The PDK used here is IHP SG13G2 with a modified .lib file: the timing, capacitance and power values were changed, while the .lef, .gds and wire RC files are unchanged. All results below are for the modified .lib, and differ from what the original PDK gives.

--- config.mk ---
export PLATFORM = ihp-sg13g2
export DESIGN_NAME = ex_muldiv_seq_flat
export DESIGN_NICKNAME = d
export VERILOG_FILES = /design/src/rtl/ex_muldiv_seq_if.sv /design/src/rtl/ex_muldiv_seq.sv /design/src/flat_wrapper.sv
export SDC_FILE = /design/constraint.sdc
export NUM_CORES = 1
export LEC_CHECK = 0
export BUFFER_PORTS_ARGS = -buffer_cell sg13g2_buf_2
export CAP_MARGIN = 40
export CORE_ASPECT_RATIO = 1.1
export CORE_MARGIN = 18
export CORE_UTILIZATION = 40
export DETAILED_ROUTE_END_ITERATION = 12
export LIB_FILES = /design/modified/sg13g2_stdcell_typ_1p20V_25C.lib
export SLEW_MARGIN = 40
export SYNTH_ARGS = -nofsm -noshare
export SYNTH_HDL_FRONTEND = slang
export SYNTH_SLANG_ARGS = --single-unit
export TNS_END_PERCENT = 10
--- constraint.sdc ---
create_clock -name clk -period 8.3 [get_ports clk]
set_input_delay 2.49 -clock clk [delete_from_list [all_inputs] [get_ports clk]]
set_output_delay 2.49 -clock clk [all_outputs]
set_load 0.02 [all_outputs]
--- src/rtl/ex_muldiv_seq_if.sv ---
// EX-stage hookup for the iterative RV32M sequencer: request from the pipeline,
// stall/done/result back.
interface ex_muldiv_seq_if #(
  parameter int unsigned XLEN = 32
);

  logic            MdStartE;
  logic [2:0]      Funct3E;
  logic [XLEN-1:0] SrcAE;
  logic [XLEN-1:0] SrcBE;
  logic            FlushE;
  logic            MdStallE;
  logic            MdDoneE;
  logic [XLEN-1:0] MdResultE;

  // Pipeline (EX stage / hazard unit) side
  modport master (
    output MdStartE, Funct3E, SrcAE, SrcBE, FlushE,
    input  MdStallE, MdDoneE, MdResultE
  );

  // Sequencer side
  modport slave (
    input  MdStartE, Funct3E, SrcAE, SrcBE, FlushE,
    output MdStallE, MdDoneE, MdResultE
  );

endinterface

--- src/rtl/ex_muldiv_seq.sv ---
// Iterative RV32M multiply/divide beside the EX ALU: shift-add multiplier and
// restoring divider share one 2*XLEN register, sequenced by IDLE/BUSY/DONE.
module ex_muldiv_seq #(
  parameter int unsigned XLEN = 32
) (
  input logic          clk,
  input logic          rst_n,
  ex_muldiv_seq_if.slave md
);

  localparam int unsigned CNT_W = $clog2(XLEN) + 1;
  localparam int unsigned PW    = 2 * XLEN;

  localparam logic [2:0] F_MUL    = 3'b000;
  localparam logic [2:0] F_MULH   = 3'b001;
  localparam logic [2:0] F_MULHSU = 3'b010;
  localparam logic [2:0] F_MULHU  = 3'b011;
  localparam logic [2:0] F_DIV    = 3'b100;
  localparam logic [2:0] F_DIVU   = 3'b101;
  localparam logic [2:0] F_REM    = 3'b110;
  localparam logic [2:0] F_REMU   = 3'b111;

  localparam logic [XLEN-1:0] MIN_NEG = {1'b1, {(XLEN-1){1'b0}}};

  typedef enum logic [1:0] {
    S_IDLE = 2'd0,
    S_BUSY = 2'd1,
    S_DONE = 2'd2
  } state_e;

  state_e          state_q, state_d;
  logic [CNT_W-1:0] cnt_q, cnt_d;
  logic [PW-1:0]   prod_q, prod_d;
  logic [XLEN-1:0] opnd_q, opnd_d;
  logic [2:0]      op_q, op_d;
  logic            sa_q, sa_d;
  logic            sb_q, sb_d;
  logic [XLEN-1:0] result_q, result_d;
  logic            stall_c;
  logic            done_c;

  // Operand decode for the instruction sitting in EX
  logic            in_div;
  logic            in_a_signed;
  logic            in_b_signed;
  logic            in_sa;
  logic            in_sb;
  logic [XLEN-1:0] mag_a;
  logic [XLEN-1:0] mag_b;
  logic            div_zero;
  logic            div_ovf;
  logic [XLEN-1:0] special_res;

  assign in_div      = md.Funct3E[2];
  assign in_a_signed = (md.Funct3E != F_MULHU) && (md.Funct3E != F_DIVU) &&
                       (md.Funct3E != F_REMU);
  assign in_b_signed = (md.Funct3E == F_MUL) || (md.Funct3E == F_MULH) ||
                       (md.Funct3E == F_DIV) || (md.Funct3E == F_REM);
  assign in_sa       = in_a_signed & md.SrcAE[XLEN-1];
  assign in_sb       = in_b_signed & md.SrcBE[XLEN-1];
  assign mag_a       = in_sa ? ((~md.SrcAE) + XLEN'(1)) : md.SrcAE;
  assign mag_b       = in_sb ? ((~md.SrcBE) + XLEN'(1)) : md.SrcBE;

  // Divides that need no iteration: by zero, and signed most-negative / -1
  assign div_zero    = in_div & (md.SrcBE == '0);
  assign div_ovf     = in_div & ~md.Funct3E[0] & (md.SrcAE == MIN_NEG) &
                       (md.SrcBE == '1);
  assign special_res = div_zero ? (md.Funct3E[1] ? md.SrcAE : '1)
                                : (md.Funct3E[1] ? '0 : MIN_NEG);

  // Multiply step: {hi,lo} holds partial product over the shifting multiplier
  logic [XLEN:0]   mul_sum;
  logic [PW-1:0]   mul_next;

  assign mul_sum  = {1'b0, prod_q[PW-1:XLEN]} + {1'b0, opnd_q};
  assign mul_next = prod_q[0] ? {mul_sum, prod_q[XLEN-1:1]}
                              : {1'b0, prod_q[PW-1:1]};

  // Divide step: {hi,lo} holds partial remainder over the shifting dividend/quotient
  logic [XLEN:0]   rem_sh;
  logic [XLEN:0]   div_diff;
  logic            div_ge;
  logic [PW-1:0]   div_next;

  assign rem_sh   = prod_q[PW-1:XLEN-1];
  assign div_diff = rem_sh - {1'b0, opnd_q};
  assign div_ge   = ~div_diff[XLEN];
  assign div_next = {(div_ge ? div_diff[XLEN-1:0] : rem_sh[XLEN-1:0]),
                     prod_q[XLEN-2:0], div_ge};

  logic [PW-1:0]   step;
  logic [PW-1:0]   prod_fix;
  logic [XLEN-1:0] quo_fix;
  logic [XLEN-1:0] rem_fix;
  logic [XLEN-1:0] fin_result;

  assign step     = op_q[2] ? div_next : mul_next;
  assign prod_fix = (sa_q ^ sb_q) ? ((~step) + PW'(1)) : step;
  assign quo_fix  = (sa_q ^ sb_q) ? ((~step[XLEN-1:0]) + XLEN'(1)) : step[XLEN-1:0];
  assign rem_fix  = sa_q ? ((~step[PW-1:XLEN]) + XLEN'(1)) : step[PW-1:XLEN];

  // Result select applied to the value produced by the final step
  always_comb begin
    fin_result = prod_fix[XLEN-1:0];
    case (op_q)
      F_MUL:                     fin_result = prod_fix[XLEN-1:0];
      F_MULH, F_MULHSU, F_MULHU: fin_result = prod_fix[PW-1:XLEN];
      F_DIV, F_DIVU:             fin_result = quo_fix;
      F_REM, F_REMU:             fin_result = rem_fix;
      default:                   fin_result = prod_fix[XLEN-1:0];
    endcase
  end

  // Next-state, datapath load and stall/done generation
  always_comb begin
    state_d  = state_q;
    cnt_d    = cnt_q;
    prod_d   = prod_q;
    opnd_d   = opnd_q;
    op_d     = op_q;
    sa_d     = sa_q;
    sb_d     = sb_q;
    result_d = result_q;
    stall_c  = 1'b0;
    done_c   = 1'b0;

    unique case (state_q)
      S_IDLE: begin
        if (!md.FlushE && md.MdStartE) begin
          stall_c = 1'b1;
          op_d    = md.Funct3E;
          sa_d    = in_sa;
          sb_d    = in_sb;
          opnd_d  = in_div ? mag_b : mag_a;
          prod_d  = {XLEN'(0), (in_div ? mag_a : mag_b)};
          if (div_zero || div_ovf) begin
            result_d = special_res;
            cnt_d    = '0;
            state_d  = S_DONE;
          end else begin
            cnt_d    = CNT_W'(XLEN);
            state_d  = S_BUSY;
          end
        end
      end

      S_BUSY: begin
        stall_c = 1'b1;
        if (md.FlushE) begin
          cnt_d   = '0;
          state_d = S_IDLE;
        end else begin
          prod_d = step;
          cnt_d  = cnt_q - CNT_W'(1);
          if (cnt_q == CNT_W'(1)) begin
            result_d = fin_result;
            state_d  = S_DONE;
          end
        end
      end

      // Same instruction is still in EX here, so a held start is not a new op
      S_DONE: begin
        done_c  = ~md.FlushE;
        state_d = S_IDLE;
      end

      default: state_d = S_IDLE;
    endcase
  end

  always_ff @(posedge clk or negedge rst_n) begin
    if (!rst_n) begin
      state_q  <= S_IDLE;
      cnt_q    <= '0;
      prod_q   <= '0;
      opnd_q   <= '0;
      op_q     <= '0;
      sa_q     <= 1'b0;
      sb_q     <= 1'b0;
      result_q <= '0;
    end else begin
      state_q  <= state_d;
      cnt_q    <= cnt_d;
      prod_q   <= prod_d;
      opnd_q   <= opnd_d;
      op_q     <= op_d;
      sa_q     <= sa_d;
      sb_q     <= sb_d;
      result_q <= result_d;
    end
  end

  assign md.MdStallE  = stall_c;
  assign md.MdDoneE   = done_c;
  assign md.MdResultE = result_q;

endmodule

--- src/flat_wrapper.sv ---
// flat-port wrapper written by rule: the top's interface ports become plain ports
module ex_muldiv_seq_flat 
#(
  parameter int unsigned XLEN = 32
)
  (clk, rst_n, md_MdStartE, md_Funct3E, md_SrcAE, md_SrcBE, md_FlushE, md_MdStallE, md_MdDoneE, md_MdResultE);
  ex_muldiv_seq_if #(.XLEN(XLEN)) md_i ();
  input logic clk;
  input logic rst_n;
  input wire logic [$bits(md_i.MdStartE)-1:0] md_MdStartE;
  input wire logic [$bits(md_i.Funct3E)-1:0] md_Funct3E;
  input wire logic [$bits(md_i.SrcAE)-1:0] md_SrcAE;
  input wire logic [$bits(md_i.SrcBE)-1:0] md_SrcBE;
  input wire logic [$bits(md_i.FlushE)-1:0] md_FlushE;
  output wire logic [$bits(md_i.MdStallE)-1:0] md_MdStallE;
  output wire logic [$bits(md_i.MdDoneE)-1:0] md_MdDoneE;
  output wire logic [$bits(md_i.MdResultE)-1:0] md_MdResultE;
  assign md_i.MdStartE = md_MdStartE;
  assign md_i.Funct3E = md_Funct3E;
  assign md_i.SrcAE = md_SrcAE;
  assign md_i.SrcBE = md_SrcBE;
  assign md_i.FlushE = md_FlushE;
  assign md_MdStallE = md_i.MdStallE;
  assign md_MdDoneE = md_i.MdDoneE;
  assign md_MdResultE = md_i.MdResultE;
  ex_muldiv_seq #(.XLEN(XLEN)) u_core (.clk(clk), .rst_n(rst_n), .md(md_i));
endmodule
--- ihp-sg13g2_excerpts/config.mk ---
# From ihp-sg13g2/config.mk (excerpt)
# A value set with ?= is a default, which the design's own settings replace.
export DONT_USE_CELLS += \
sg13g2_lgcp_1 \
sg13g2_sighold \
sg13g2_slgcp_1 \
sg13g2_dfrbp_2
export CORE_MARGIN ?= 17.5
export PLACE_DENSITY ?= 0.65
export MIN_ROUTING_LAYER    ?= Metal2
export MAX_ROUTING_LAYER    ?= Metal5
--- ihp-sg13g2_excerpts/tech.lef ---
# From ihp-sg13g2/lef/sg13g2_tech.lef (excerpt)
LAYER Metal2
  TYPE ROUTING ;
  DIRECTION VERTICAL ;
  PITCH 0.48 ;
  WIDTH 0.20 ;
END Metal2
LAYER Metal3
  TYPE ROUTING ;
  DIRECTION HORIZONTAL ;
  PITCH 0.42 ;
  WIDTH 0.20 ;
END Metal3
LAYER Metal4
  TYPE ROUTING ;
  DIRECTION VERTICAL ;
  PITCH 0.48 ;
  WIDTH 0.20 ;
END Metal4
LAYER Metal5
  TYPE ROUTING ;
  DIRECTION HORIZONTAL ;
  PITCH 0.42 ;
  WIDTH 0.20 ;
END Metal5
# From ihp-sg13g2/lef/sg13g2_stdcell.lef (excerpt)
SITE CoreSite
  CLASS CORE ;
  SIZE 0.48 BY 3.78 ;
END CoreSite
--- ihp-sg13g2_excerpts/setRC.tcl ---
# From ihp-sg13g2/setRC.tcl (excerpt)
# kohm/um and pF/um, for estimates until the routed wires are extracted.
set_layer_rc -layer Metal2 -resistance 2.53519E-03 -capacitance 1.69121E-04
set_layer_rc -layer Metal3 -resistance 1.54329E-03 -capacitance 1.82832E-04
set_layer_rc -layer Metal4 -resistance 6.31424E-04 -capacitance 1.66454E-04
set_layer_rc -layer Metal5 -resistance 6.84051E-04 -capacitance 8.57431E-05
set_wire_rc -signal -resistance 2.07259E-03 -capacitance 1.73072E-04
set_wire_rc -clock -resistance 2.48603E-03 -capacitance 1.44812E-04
--- ihp-sg13g2_excerpts/modified/cells.lib ---
/* Modified .lib (not the original IHP SG13G2 values) */
/* An excerpt, not the whole library; the values are the modified ones that the flow read. It holds,
   for a selection of cell families, the type with the most total area after synthesis of the first
   run. Some cells of the worst setup path after layout of the first run are included. Some of that
   path's arcs have their delay table, with only the index points near the path's slews and loads.
   The other tables are samples, cut to their first index points. Other cells, attributes and tables
   are omitted. */
/* /design/modified/sg13g2_stdcell_typ_1p20V_25C.lib (modified) */
library (sg13g2_stdcell_typ_1p20V_25C) {
  delay_model : table_lookup;
  capacitive_load_unit (1,pf);
  leakage_power_unit : "1pW";
  time_unit : "1ns";
  voltage_unit : "1V";
  input_threshold_pct_fall : 50;
  input_threshold_pct_rise : 50;
  nom_voltage : 1.2;
  output_threshold_pct_fall : 50;
  output_threshold_pct_rise : 50;
  slew_lower_threshold_pct_fall : 20;
  slew_lower_threshold_pct_rise : 20;
  slew_upper_threshold_pct_fall : 80;
  slew_upper_threshold_pct_rise : 80;
  power_lut_template (POWER_7x7ds1) {
    variable_1 : input_transition_time;
    variable_2 : total_output_net_capacitance;
  }
  lu_table_template (TIMING_DELAY_7x7ds1) {
    variable_1 : input_net_transition;
    variable_2 : total_output_net_capacitance;
  }
  power_lut_template (passive_POWER_7x1ds1) {
    variable_1 : input_transition_time;
  }
  cell (sg13g2_a21oi_1) {
    area : 9.072;
    cell_leakage_power : 101.885;
    pin (Y) {
      direction : "output";
      function : "!((A1*A2)+B1)";
      timing () {
        related_pin : "A1";
        timing_sense : negative_unate;
        timing_type : combinational;
        cell_rise (TIMING_DELAY_7x7ds1) {
          index_1 ("0.0186, 0.0966, 0.174");
          index_2 ("0.001, 0.0234");
          values ( \
            "0.0440956, 0.167981", \
            "0.0682889, 0.198492", \
            "0.0815324, 0.224145" \
          );
        }
      }
    }
    pin (A1) {
      direction : "input";
      capacitance : 0.00226044;
    }
    pin (A2) {
      direction : "input";
      capacitance : 0.00228712;
    }
    pin (B1) {
      direction : "input";
      capacitance : 0.00215872;
    }
  }
  cell (sg13g2_and2_1) {
    area : 9.072;
    cell_leakage_power : 60.5484;
    pin (X) {
      direction : "output";
      function : "(A*B)";
      timing () {
        related_pin : "A";
        timing_sense : positive_unate;
        timing_type : combinational;
        cell_rise (TIMING_DELAY_7x7ds1) {
          index_1 ("0.0186, 0.0966, 0.174");
          index_2 ("0.001, 0.0234");
          values ( \
            "0.0550269, 0.112118", \
            "0.0817444, 0.139643", \
            "0.0992771, 0.157862" \
          );
        }
      }
    }
    pin (A) {
      direction : "input";
      capacitance : 0.00239001;
    }
    pin (B) {
      direction : "input";
      capacitance : 0.00238395;
    }
  }
  cell (sg13g2_buf_1) {
    area : 7.2576;
    cell_leakage_power : 69.4997;
    pin (X) {
      direction : "output";
      function : "A";
    }
    pin (A) {
      direction : "input";
      capacitance : 0.00235393;
    }
  }
  cell (sg13g2_buf_2) {
    area : 9.072;
    pin (X) {
      direction : "output";
      function : "A";
      timing () {
        related_pin : "A";
        timing_sense : positive_unate;
        timing_type : combinational;
        cell_rise (TIMING_DELAY_7x7ds1) {
          index_1 ("0.0186, 0.0966");
          index_2 ("0.001, 0.0468, 0.078");
          values ( \
            "0.0465367, 0.104748, 0.141073", \
            "0.077612, 0.13672, 0.173005" \
          );
        }
        cell_fall (TIMING_DELAY_7x7ds1) {
          index_1 ("0.0186, 0.0966");
          index_2 ("0.001, 0.0468");
          values ( \
            "0.0506696, 0.101731", \
            "0.0807828, 0.132924" \
          );
        }
      }
    }
    pin (A) {
      direction : "input";
      capacitance : 0.00272403;
    }
  }
  cell (sg13g2_dfrbpq_1) {
    area : 48.9888;
    cell_leakage_power : 301.204;
    pin (Q) {
      direction : "output";
      function : "IQ";
      timing () {
        related_pin : "CLK";
        timing_sense : non_unate;
        timing_type : rising_edge;
        cell_rise (TIMING_DELAY_7x7ds1) {
          index_1 ("0.0186, 0.0966");
          index_2 ("0.001, 0.0234");
          values ( \
            "0.0969134, 0.137365", \
            "0.120207, 0.161015" \
          );
        }
      }
    }
    pin (CLK) {
      direction : "input";
      capacitance : 0.00221574;
      internal_power () {
        rise_power (passive_POWER_7x1ds1) {
          index_1 ("0.0186, 0.0966");
          values ( \
            "0.0112677, 0.0108737" \
          );
        }
      }
    }
    pin (D) {
      direction : "input";
      capacitance : 0.0011357;
    }
    pin (RESET_B) {
      direction : "input";
      capacitance : 0.00406933;
    }
    ff (IQ,IQN) {
      clear : "RESET_B'";
      clocked_on : "CLK";
      next_state : "D";
    }
  }
  cell (sg13g2_inv_1) {
    area : 5.4432;
    cell_leakage_power : 40.322;
    pin (Y) {
      direction : "output";
      function : "!(A)";
      timing () {
        related_pin : "A";
        timing_sense : negative_unate;
        timing_type : combinational;
        cell_rise (TIMING_DELAY_7x7ds1) {
          index_1 ("0.0966, 0.174, 0.3294");
          index_2 ("0.001, 0.0234");
          values ( \
            "0.0358501, 0.114641", \
            "0.0445134, 0.144927", \
            "0.055305, 0.191778" \
          );
        }
      }
    }
    pin (A) {
      direction : "input";
      capacitance : 0.00223661;
    }
  }
  cell (sg13g2_mux2_1) {
    area : 18.144;
    cell_leakage_power : 118.243;
    pin (X) {
      direction : "output";
      function : "(!S*A0)+(S*A1)";
      timing () {
        related_pin : "A0";
        timing_sense : positive_unate;
        timing_type : combinational;
        cell_rise (TIMING_DELAY_7x7ds1) {
          index_1 ("0.0186, 0.0966");
          index_2 ("0.001, 0.0234");
          values ( \
            "0.0458799, 0.0868911", \
            "0.0665036, 0.107708" \
          );
        }
      }
    }
    pin (A0) {
      direction : "input";
      capacitance : 0.00300299;
    }
    pin (A1) {
      direction : "input";
      capacitance : 0.00311538;
    }
    pin (S) {
      direction : "input";
      capacitance : 0.00545433;
    }
  }
  cell (sg13g2_nand2_1) {
    area : 7.2576;
    cell_leakage_power : 74.746;
    pin (Y) {
      direction : "output";
      function : "!(A*B)";
      timing () {
        related_pin : "B";
        timing_sense : negative_unate;
        timing_type : combinational;
        cell_fall (TIMING_DELAY_7x7ds1) {
          index_1 ("0.0186, 0.0966, 0.174");
          index_2 ("0.001, 0.0234, 0.039");
          values ( \
            "0.0329572, 0.120485, 0.180347", \
            "0.0561127, 0.155156, 0.215756", \
            "0.0695329, 0.184577, 0.248162" \
          );
        }
      }
    }
    pin (A) {
      direction : "input";
      capacitance : 0.00245304;
    }
    pin (B) {
      direction : "input";
      capacitance : 0.0025314;
    }
  }
  cell (sg13g2_nand2b_1) {
    area : 9.072;
    pin (Y) {
      direction : "output";
      function : "!(!A_N*B)";
      timing () {
        related_pin : "A_N";
        timing_sense : positive_unate;
        timing_type : combinational;
        cell_fall (TIMING_DELAY_7x7ds1) {
          index_1 ("0.0186, 0.0966");
          index_2 ("0.001, 0.0234, 0.039");
          values ( \
            "0.0588913, 0.149165, 0.209399", \
            "0.0891666, 0.179998, 0.240377" \
          );
        }
      }
      timing () {
        related_pin : "B";
        timing_sense : negative_unate;
        timing_type : combinational;
        cell_rise (TIMING_DELAY_7x7ds1) {
          index_1 ("0.0186, 0.0966");
          index_2 ("0.001, 0.0234");
          values ( \
            "0.0245873, 0.085058", \
            "0.0491988, 0.125798" \
          );
        }
      }
    }
    pin (A_N) {
      direction : "input";
      capacitance : 0.00190585;
    }
    pin (B) {
      direction : "input";
      capacitance : 0.00257156;
    }
  }
  cell (sg13g2_nor2_1) {
    area : 7.2576;
    cell_leakage_power : 64.6803;
    pin (Y) {
      direction : "output";
      function : "!(A+B)";
      timing () {
        related_pin : "A";
        timing_sense : negative_unate;
        timing_type : combinational;
        cell_rise (TIMING_DELAY_7x7ds1) {
          index_1 ("0.0186, 0.0966");
          index_2 ("0.001, 0.0234, 0.039");
          values ( \
            "0.0251687, 0.10375, 0.157618", \
            "0.0393664, 0.122424, 0.176473" \
          );
        }
      }
    }
    pin (A) {
      direction : "input";
      capacitance : 0.00231092;
    }
    pin (B) {
      direction : "input";
      capacitance : 0.00221849;
    }
  }
  cell (sg13g2_o21ai_1) {
    area : 9.072;
    cell_leakage_power : 58.2544;
    pin (Y) {
      direction : "output";
      function : "!((A1+A2)*B1)";
      timing () {
        related_pin : "A1";
        timing_sense : negative_unate;
        timing_type : combinational;
        cell_rise (TIMING_DELAY_7x7ds1) {
          index_1 ("0.0186, 0.0966, 0.174");
          index_2 ("0.001, 0.0234, 0.039");
          values ( \
            "0.0380997, 0.127467, 0.188661", \
            "0.0543485, 0.145938, 0.207293", \
            "0.0649139, 0.161746, 0.223325" \
          );
        }
      }
      internal_power () {
        related_pin : "B1";
        rise_power (POWER_7x7ds1) {
          index_1 ("0.0186, 0.0966");
          index_2 ("0.001, 0.0234, 0.039");
          values ( \
            "0.00144996, 0.00188966, 0.00188313", \
            "0.00131865, 0.00168758, 0.00172094" \
          );
        }
      }
    }
    pin (A1) {
      direction : "input";
      capacitance : 0.00350641;
    }
    pin (A2) {
      direction : "input";
      capacitance : 0.00347422;
    }
    pin (B1) {
      direction : "input";
      capacitance : 0.00333802;
    }
  }
  cell (sg13g2_or2_1) {
    area : 9.072;
    cell_leakage_power : 99.9586;
    pin (X) {
      direction : "output";
      function : "(A+B)";
      timing () {
        related_pin : "A";
        timing_sense : positive_unate;
        timing_type : combinational;
        cell_rise (TIMING_DELAY_7x7ds1) {
          index_1 ("0.0186, 0.0966");
          index_2 ("0.001, 0.0234, 0.039");
          values ( \
            "0.0400204, 0.0868621, 0.1177", \
            "0.0664066, 0.11362, 0.144495" \
          );
        }
      }
    }
    pin (A) {
      direction : "input";
      capacitance : 0.00185156;
    }
    pin (B) {
      direction : "input";
      capacitance : 0.00172284;
    }
  }
  cell (sg13g2_xnor2_1) {
    area : 14.5152;
    cell_leakage_power : 85.6975;
    pin (Y) {
      direction : "output";
      function : "!(A^B)";
      timing () {
        related_pin : "A";
        timing_sense : non_unate;
        timing_type : combinational;
        cell_rise (TIMING_DELAY_7x7ds1) {
          index_1 ("0.0186, 0.0966, 0.174");
          index_2 ("0.001, 0.0234, 0.039");
          values ( \
            "0.0467806, 0.160317, 0.237658", \
            "0.0704665, 0.187981, 0.265636", \
            "0.0851806, 0.211876, 0.290201" \
          );
        }
      }
      internal_power () {
        related_pin : "B";
        rise_power (POWER_7x7ds1) {
          index_1 ("0.0186, 0.0966, 0.174");
          index_2 ("0.001, 0.0234");
          values ( \
            "0.00835239, 0.00831768", \
            "0.00799834, 0.00816388", \
            "0.0080042, 0.00817851" \
          );
        }
      }
    }
    pin (A) {
      direction : "input";
      capacitance : 0.00410391;
    }
    pin (B) {
      direction : "input";
      capacitance : 0.00371447;
    }
  }
}
# results with the modified .lib
# == Word level (Yosys, flattened, before mapping) ==
# Index checks and enable logic that the tools add are counted.
# op_classes
n_addsub,8
n_eq_ne,23
muxes,34
n_bitwise,15
reduce_logical,21
# ops
operator,n
$mux 32,14
$mux 64,5
$add 32x1->32 const B,4
$not 32->32,4
$pmux 32 s4,1
$pmux 64 s2,1
$add 64x1->64 const B,1
$eq 32x32->1 const B,2
$not 64->64,1
$pmux 32 s2,1
$add 32x32->33,1
$sub 33x32->33,1
$logic_not 32->1,1
$eq 3x3->1 const B,6
$mux 6,3
$pmux 6 s2,1
$mux 2,4
$and 1x1->1,6
$eq 3x1->1 const B,2
$eq 3x2->1 const B,2
$eq 6x1->1 const B,1
$logic_not 3->1,2
$ne 2x1->1 const B,3
$ne 3x2->1 const B,2
20 further kinds,32
# word_totals
reg_bits,141
in_bits,71
out_inout_bits,34
wordCells,109

# == Longest topological paths before layout ==
# Gate-level depths: netlist of the first run.
# logic_depth
depth_word,10
depth_mapped,28
mapped_depth_nobuf,17

# == Worst setup path after synthesis of the first run ==
# Ideal clock, no wire load.
# synth_timing
path_type,input -> output
startpoint,input port md_FlushE
endpoint,output port md_MdStallE
t_arrival_ns,2.822
required_ns,5.810
path_slack_ns,2.988
cell_stages,5
path_buffers,1
path_cell_list,nand2b_1 > nand2b_1 > nand2_1 > buf_1 > inv_1
# synth_via
elab_chain_cells,4
# synth_rtl
element,line_no,text
start: declaration,flat_wrapper.sv:14,input wire logic [$bits(md_i.FlushE)-1:0] md_FlushE;
$logic_not 1->1,ex_muldiv_seq.sv:129,if (!md.FlushE && md.MdStartE) begin
$logic_and 1x1->1,ex_muldiv_seq.sv:129,
$mux 1,ex_muldiv_seq.sv:129,
$pmux 1 s2,ex_muldiv_seq.sv:127,unique case (state_q)
end: declaration,flat_wrapper.sv:15,output wire logic [$bits(md_i.MdStallE)-1:0] md_MdStallE;
# No other way between the ends.

# == Worst setup path in the final report of the first run ==
# Same ends and word-level chain as after synthesis.

# == Use of the excerpt's cells after synthesis of the first run ==
# synth_cells_by_type
lib_cell,n,total_area_um2
dfrbpq_1,141,6907.4
o21ai_1,313,2839.5
xnor2_1,168,2438.6
nand2_1,306,2220.8
a21oi_1,196,1778.1
nor2_1,220,1596.7
buf_1,207,1502.3
mux2_1,81,1469.7
buf_2,62,562.5
inv_1,89,484.4
and2_1,52,471.7
nand2b_1,51,462.7
or2_1,38,344.7
types not in the excerpt (26),617,7817.1
total,2541,30896.2

# == Worst setup path after layout of the first run, arc by arc ==
# With extracted wires. A load is pins plus wire; the timer also models wire resistance, so a delay can differ from the table's value at that load.
# layout_path_start
path_type,input -> output
input_arrival_ns,2.4900
# layout_arcs
lib_cell,pins,edges,input_wire_delay_ns,input_transition_ns,output_load_pF,cell_delay_ns
buf_2,A -> X,fall -> fall,0.0000,0.0001,0.0121,0.0557
nand2b_1,A_N -> Y,fall -> fall,0.0002,0.0250,0.0094,0.0950
nand2b_1,B -> Y,fall -> rise,0.0001,0.0620,0.0029,0.0441
nand2_1,B -> Y,rise -> fall,0.0000,0.0326,0.0327,0.1620
inv_1,A -> Y,fall -> rise,0.0006,0.1809,0.0041,0.0589
buf_2,A -> X,rise -> rise,0.0000,0.0469,0.0244,0.0873
# layout_capture
t_arrival_ns,2.9946
required_ns,5.8100
path_slack_ns,2.8154

# results with the modified .lib
==> impl_metrics.ini, run 1 <==
[setup_path]
path_class = in -> out
cp-end-kind = output port
timing.rr.end = u_core.md.MdResultE[31]
regToRegStartpoint = u_core.opnd_q[2]
required_ns = 5.81
arrival_ns = 2.99
critPathMaxFanout = 8
rrSetupSlack_ns = 5.03
start_kind = input port
worst-r2r-cell-count = 19

[timing]
fin_skew_ns = 0.0130
finalSetupViolations = 0
min_period_ns = 5.48
drv_fanout = 1
timing.hold.ws_ns = 0.175
drv_slew = 0
slew_headroom = 0.739
fmax_mhz = 182
hold_viol_final = 0
finalCritPeriodShare = 0.661
rsz0062_at_grt = false
worst_slew_pin_slew_ns = 0.656
finalSetupTns_ns = 0

[clock_tree]
cts_sinks = 141
tritoncts = built
cts_hold_buf = 0
postCtsSetupBuffers = 0
path_clk_slew_ns = 0.02
h-tree-depth = 5
numCtsBuffers = 49
clk_path_buf_depth = 3
root_buffer = buf_16
clkLatencyLatePin_ns = 0.25
post_cts_resized = 0

[layout]
nets = 2665
regArea_um2 = 6910
n_fill_cell = 4824
area_growth_pct = 5.59
diodes = 0
design_area_um2 = 32600
drive_gt1_frac = 0.0733
multi_input_area_um2 = 20200
finish.utilization = 0.429

[place]
placement.cell_area_um2 = 30300
gp_congestion = 0.542
port_buffers = 104
place_hpwl_um = 65400

[hold_path]
hp-class = reg -> reg
hold_start = u_core.cnt_q[4]
min_path_cells = 2
hold_end = u_core.cnt_q[4]

[synth]
netlist-cell-type-count = 39
syn-instance-count = 2541
syn_area_um2 = 30900
yosys.cell_count.top_type = o21ai_1
ys_top_cells_by_area = dfrbpq_1, o21ai_1, xnor2_1
synth-simple-area-share = 0.271
synthTopCellsByCount = o21ai_1, nand2_1, nor2_1, buf_1, a21oi_1
synth_top_area_share = 0.224
yosysSeqAreaShare = 0.224
synth_xor_area_frac = 0.116
yosys_warnings = 1
synth-main-ff-cell = dfrbpq_1
syn_area_per_cell_um2 = 12.2
syn_nets = 2612
synth_comb_area_leader = simple AND/OR/NAND/NOR gates
synth_compound_area_frac = 0.220
synthMuxAreaShare = 0.0476
synth-seq-cells = 141
synth_largest_area_cell = dfrbpq_1

[detailed_routing]
drc = 0
wl_per_cell_um = 30.1
drt_first_iter_violations = 1231
vias_per_cell = 6.91
drt-pass1-iter-count = 5
vias = 17990
totalWireLength_um = 78500
ant_nets = 0

[die]
nWellTaps = 0
initial_core_util = 0.407
io_pins = 105
rows = 76
fp.dieArea_um2 = 98600
fp.dieW_um = 301
core_area_um2 = 76000
die_h_um = 327

[power_and_ir_drop]
leakage_nw = 1620
power-per-cell-area_nw_per_um2 = 177
vdd_drop_max_v = 0.00260

[global_routing]
grt_overflow = 0
grt_max_degree = 17
grt_pass1_wl_um = 119000
grt_util_all_layers = 0.103
grt_pass1_vias = 17271
antenna_found_initial = 0

[run_status]
status = complete, but fails checks
violations = max-fanout violations

[job]
cap_violations = 0
-- cell usage in the layout, fill, tap and decap left out, types with 79 or more instances in the layout --
master and n:
dfrbpq_1 141, a221oi_1 91, xor2_1 79, buf_2 104, nor2_1 220, mux2_1 81
inv_1 89, o21ai_1 313, xnor2_1 168, nand2_1 306, a21oi_1 196, buf_1 247
-- report_power, final --
| group | internal (W) | switching (W) | total [W] |
|---|---|---|---|
| Clock | 0.000916 | 0.000298 | 0.00121 |
| Combinational | 0.00123 | 0.00184 | 0.00307 |
| Sequential | 0.00131 | 0.000195 | 0.00151 |
| Total | 0.00346 | 0.00233 | 0.00579 |
-- metrics by stage --
stage	total power (W)	std cells	worst slack [ns]
floorplan	0.00400	2541	2.99
global placement	0.00445	2543	2.81
detailed placement	0.00451	2543	2.81
CTS	0.00574	2605	2.80
global route	0.00617	2605	2.75
finish	0.00579	2605	2.82
-- critical path, stage by stage --
cell      delay, ns
buf_2          0.06
nand2b_1       0.10
nand2b_1       0.04
nand2_1        0.16
inv_1          0.06
buf_2          0.09
-- layer usage --
layer / global-route usage / vias to the layer above / part of all wire / wire (um)
Metal5: 0 / - / 0.00097 / 76
Metal4: 0.00678 / 10 / 0.078 / 6090
Metal3: 0.161 / 743 / 0.44 / 34300
Metal2: 0.253 / 8413 / 0.48 / 38000
Metal1: - / 8824 / - / -
-- registers in the layout (all words and copies together), names as in the netlist --
name and flops:
u_core.state_q 2, u_core.cnt_q 6, u_core.op_q 3, u_core.sa_q 1, u_core.sb_q 1, u_core.prod_q 64, u_core.opnd_q 32, u_core.md.MdResultE 32
-- how the worst max path moves through the flow --
stage | from | to | cells after the start
after floorplan | md_FlushE | md_MdStallE | 5
after global placement | md_FlushE | md_MdStallE | 6
after detailed placement | md_FlushE | md_MdStallE | 6
after CTS | md_FlushE | md_MdStallE | 6
after global routing | md_FlushE | md_MdStallE | 6
final | md_FlushE | md_MdStallE | 6
-- final cells by class --
type	instances	area share
repair buffers	338	0.0810
multi-input cells	1967	0.619
clock buffers	62	0.0710
flip-flops and latches	141	0.212
inverters	97	0.0170
-- cells by family after synthesis --
| logic type | count (synthesis) |
|---|---|
| xor gates and xnor gates | 247 |
| DFF | 141 |
| buffers and inverters | 433 |
| AOI/OAI and AO/OA | 670 |
| muxes | 81 |
| and+or+nand+nor | 969 |
Power figures use the tool's default switching activity.
==> run 2: changes to the inputs <==
==> constraint.sdc (replaced) <==
create_clock -name clk -period 4.8 [get_ports clk]
set_input_delay 1.44 -clock clk [delete_from_list [all_inputs] [get_ports clk]]
set_output_delay 1.44 -clock clk [all_outputs]
set_load 0.02 [all_outputs]
# results with the modified .lib
==> run 2 against run 1 <==
Net effect:
- the flow still finishes with violations (max-fanout violations)
- sequential power is 72% higher
- worst setup slack worse by 1.8 ns
- via count is 0.83% higher
- sequential share of layout area hardly changed
- count of clock-buffer cells in the layout stayed put
- largest cell class unchanged
- sequential cell count stayed put
- non-clock buffer count is 2 lower
- total power is 73% higher
- critical endpoint is now u_core.md.MdResultE[2]
==> impl_metrics.ini, run 2 (same netlist as run 1, synthesis figures left out) <==
[run_status]
status = complete, but fails checks
violations = max-fanout violations

[clock_tree]
numCtsBuffers = 49
clkLatencyLatePin_ns = 0.24
cts_sinks = 141
tritoncts = built
h-tree-depth = 5
root_buffer = buf_16
post_cts_resized = 0
clk_path_buf_depth = 3
cts_hold_buf = 0
path_clk_slew_ns = 0.02
postCtsSetupBuffers = 0

[layout]
largest_reg_flops = 64
drive_gt1_frac = 0.0734
final_cell_mix = o21ai_1, nand2_1, buf_1
area_growth_pct = 5.54
final_common_cell = o21ai_1
diodes = 0
nets = 2663
largest-register = u_core.prod_q

[setup_path]
cp_num_buf_inv = 4
cp.depth = 20
critPathMaxFanout = 8
slowest_delay_ns = 0.29
critPathTopFamily = simple AND/OR/NAND/NOR gates
required_ns = 4.96
path_class = in -> reg
path_cells = buf_2 -> nor4_1 -> nand4_1 -> nor4_2 -> nand3b_1 -> nor4_1 -> nand3_1 -> nor3_1 -> nor2b_1 -> nand2b_1 -> nor4_2 -> a21oi_2 -> nor2b_1 -> a21oi_1 -> o21ai_1 -> buf_1 -> buf_1 -> buf_1 -> nand2_1 -> o21ai_1
regToRegStartpoint = u_core.prod_q[42]
crit_slowest_cell = nor4_1
rrSetupSlack_ns = 1.56
worst-r2r-cell-count = 19
timing.rr.end = u_core.md.MdResultE[28]
cp-end-kind = register
arrival_ns = 3.97
setup.worst_path.end = u_core.md.MdResultE[2]
cp_common_cell = buf_1
crit_start = md_SrcAE[0]
start_kind = input port

[die]
core_area_um2 = 76000
io_pins = 105
nWellTaps = 0
rows = 76
fp.dieArea_um2 = 98600
fp.dieW_um = 301
initial_core_util = 0.407
die_h_um = 327

[power_and_ir_drop]
p_total_w = 0.0100
leakage_nw = 1620
vdd_drop_max_v = 0.00634
power-per-cell-area_nw_per_um2 = 307

[place]
place_hpwl_um = 65800
gp_congestion = 0.564
place_ws_ns = 0.864
port_buffers = 104

[timing]
rsz0062_at_grt = false
finalWorstSetupSlack_ns = 0.997
fin_skew_ns = 0.00794
worst_slew_pin_slew_ns = 0.622
finalSetupViolations = 0
drv_fanout = 1
drv_slew = 0
finalSetupTns_ns = 0
slew_headroom = 0.752
min_period_ns = 3.80
finalCritPeriodShare = 0.792
hold_viol_final = 0
fmax_mhz = 263

[global_routing]
grt_util_all_layers = 0.104
grt_pass1_vias = 17445
grt_pass1_wl_um = 121000
grt_max_degree = 17
grt_overflow = 0
antenna_found_initial = 0

[hold_path]
hold_start = u_core.cnt_q[4]
hp-class = reg -> reg

[detailed_routing]
drt-pass1-iter-count = 5
ant_nets = 0
vias_per_cell = 6.97
drc = 0
wl_per_cell_um = 30.6
vias = 18139
drt_first_iter_violations = 1555
totalWireLength_um = 79600

[job]
cap_violations = 0
run 2: report_power, final:
part | switching [W] | internal [W]
Clock | 0.000510 | 0.00158
Sequential | 0.000333 | 0.00227
Combinational | 0.00318 | 0.00213
Total | 0.00402 | 0.00598
run 2: tightest hold or removal path: stages (launching register included):
cell,delay [ns]
dfrbpq_1,0.11
o21ai_1,0.02
o21ai_1,0.02
run 2: how the worst min path moves through the flow:
stage                              to  depth (start not counted)
6_report              u_core.cnt_q[4]                          2
5_1_grt        u_core.md.MdResultE[6]                          2
4_1_cts               u_core.cnt_q[4]                          2
3_5_place_dp          u_core.cnt_q[4]                          2
3_3_place_gp          u_core.cnt_q[4]                          2
2_1_floorplan         u_core.cnt_q[4]                          2
run 2: cell type report:
type | instances | area [um2]
inverters | 97 | 553
clock buffers | 62 | 2320
multi-input cells | 1967 | 20200
fillers | 4832 | 43400
repair buffers | 336 | 2630
flip-flops and latches | 141 | 6910
run 2: per-stage QoR:
step	instances	instance area, um2	util	hold slack [ns]
after detailed placement	2541	30300	0.399	0.172
after CTS	2603	32600	0.429	0.175
final	2603	32600	0.429	0.179
after global routing	2603	32600	0.429	0.188
after global placement	2541	30300	0.399	0.168
after floorplan	2541	30900	-	0.158
run 2: routing by layer:
layer,part of all wire,routed length [um],track usage,vias to the layer above
Metal5,0.00093,74,0,-
Metal4,0.081,6480,0.00948,14
Metal2,0.48,38500,0.256,8475
Metal3,0.43,34500,0.161,824
Metal1,-,-,-,8826
==> run 3: changes to the inputs <==
==> constraint.sdc (replaced) <==
create_clock -name clk -period 3.1 [get_ports clk]
set_input_delay 0.93 -clock clk [delete_from_list [all_inputs] [get_ports clk]]
set_output_delay 0.93 -clock clk [all_outputs]
set_load 0.02 [all_outputs]
# results with the modified .lib
==> run 3 against run 2 <==
Net effect:
- the flow still finishes with violations (max-fanout violations)
- design area is 1.3% higher
- total power is 57% higher
- first-iteration DRC count is 1.9% lower
- global-route usage is 0.13 points higher
- die area stayed put
- register-to-register slack worse by 1.2 ns
- wire length is 0.94% higher
- via count is 1.0% higher
- sequential share of layout area is 0.27 points lower
- worst hold slack worse by 0.0023 ns
- utilization is 0.54 points higher
- critical path depth is 1 lower
==> impl_metrics.ini, run 3 (same netlist as run 1, synthesis figures left out) <==
[run_status]
status = complete, but fails checks
violations = max-fanout violations

[power_and_ir_drop]
vdd_drop_max_v = 0.00603
power.switching_w = 0.00633
clkPwrFrac = 0.207
leakage_nw = 1610
switching_share = 0.402
comb_power_share = 0.537
power_frac_seq = 0.256
power-per-cell-area_nw_per_um2 = 477
p_int_w = 0.00942

[layout]
final_common_cell = o21ai_1
diodes = 0
final_cell_mix = o21ai_1, nand2_1, buf_1
area_growth_pct = 6.88
design_area_um2 = 33000
nets = 2712
finish.utilization = 0.435
largest-register = u_core.prod_q
drive_gt1_frac = 0.0777
largest_reg_flops = 64

[die]
initial_core_util = 0.407
die_h_um = 327
rows = 76
fp.dieW_um = 301
io_pins = 105
fp.dieArea_um2 = 98600
core_area_um2 = 76000
nWellTaps = 0

[global_routing]
grt_util_all_layers = 0.105
grt_pass1_wl_um = 122000
grt_overflow = 0
grt_pass1_vias = 17666
antenna_found_initial = 0
grt_max_degree = 17

[clock_tree]
postCtsSetupBuffers = 0
numCtsBuffers = 49
cts_hold_buf = 0
h-tree-depth = 5
cts_sinks = 141
path_clk_slew_ns = 0.02
post_cts_resized = 0
root_buffer = buf_16
tritoncts = built
clkLatencyLatePin_ns = 0.25
clk_path_buf_depth = 3

[setup_path]
critPathMaxFanout = 8
path_cells = buf_1 -> nand2b_1 -> nand4_1 -> nor4_1 -> and3_1 -> buf_1 -> a21oi_2 -> a21o_1 -> nor2_1 -> buf_2 -> nand3_1 -> xnor2_1 -> a221oi_1 -> nand3_1 -> or4_1 -> nor4_2 -> nand3b_1 -> a221oi_1 -> a221oi_1
slowest_delay_ns = 0.24
arrival_ns = 2.94
required_ns = 3.25
cp-end-kind = register
path_class = reg -> reg
cp_common_cell = a221oi_1
start_kind = register
crit_slowest_cell = nand3_1

[place]
gp_congestion = 0.553
port_buffers = 104
placement.cell_area_um2 = 30700
place_hpwl_um = 66900
place_ws_ns = 0.145

[timing]
timing.hold.ws_ns = 0.176
finalWorstSetupSlack_ns = 0.310
hold_viol_final = 0
finalCritPeriodShare = 0.900
drv_slew = 0
fmax_mhz = 358
slew_headroom = 0.850
finalSetupViolations = 0
fin_skew_ns = 0.0115
finalSetupTns_ns = 0
drv_fanout = 1
min_period_ns = 2.79
worst_slew_pin_slew_ns = 0.376
rsz0062_at_grt = false

[hold_path]
hp-class = reg -> reg

[detailed_routing]
vias_per_cell = 6.91
wl_per_cell_um = 30.3
drt_first_iter_violations = 1525
totalWireLength_um = 80300
drc = 0
ant_nets = 0
vias = 18326
drt-pass1-iter-count = 5

[job]
cap_violations = 0
==> run 3: cell count changes in the layout (fill, tap and decap cells not counted), sizes merged <==
cell and change:
buf +49
==> run 3: worst paths after layout <==
path	from	endpoint	slack, ns	cells after the start
max	u_core.prod_q[51]	u_core.md.MdResultE[31]	0.31	19
min	u_core.op_q[0]	u_core.op_q[0]	0.18	2
max reg2reg	u_core.prod_q[51]	u_core.md.MdResultE[31]	0.31	19
min reg2reg	u_core.op_q[0]	u_core.op_q[0]	0.18	2
max in group asynchronous	rst_n	u_core.prod_q[59]	1.60	5
min in group asynchronous	rst_n	u_core.prod_q[3]	0.91	1
==> run 3: worst max-delay path: cells and delay by family, from the launching register on <==
kind                      cells  cell delay, ns
AOI/OAI and AO/OA             5            0.66
and+or+nand+nor              10            1.42
xor gates and xnor gates      1            0.10
buffers and inverters         3            0.36
DFF                           1            0.14
==> run 3: power groups by stage <==
stage          Clock (W)  Sequential (W)  Combinational [W]
6_report         0.00326         0.00403            0.00846
5_1_grt          0.00336         0.00412            0.00932
2_1_floorplan          0         0.00376            0.00695
3_3_place_gp           0         0.00403            0.00809
4_1_cts          0.00326         0.00403            0.00831
3_5_place_dp           0         0.00404            0.00824
==> run 3: cell type report <==
class | instances | area (um2)
clock buffer | 62 | 2320
timing repair buffer | 385 | 3040
multi-input combinational | 1967 | 20200
sequential | 141 | 6910
fill | 4810 | 43000
inverter | 97 | 553
==> run 3: through the flow <==
stage               power (W)  cells
floorplan              0.0107   2541
global placement       0.0121   2589
detailed placement     0.0123   2589
CTS                    0.0156   2651
global route           0.0168   2652
finish                 0.0158   2652
==> run 3: metal layers <==
layer | GRT usage | wire length, um | up-vias | share of wire
Metal1 | - | - | 8933 | -
Metal2 | 0.257 | 38600 | 8516 | 0.48
Metal3 | 0.164 | 34700 | 865 | 0.43
Metal4 | 0.0104 | 6970 | 12 | 0.087
Metal5 | 0 | 101 | - | 0.0013
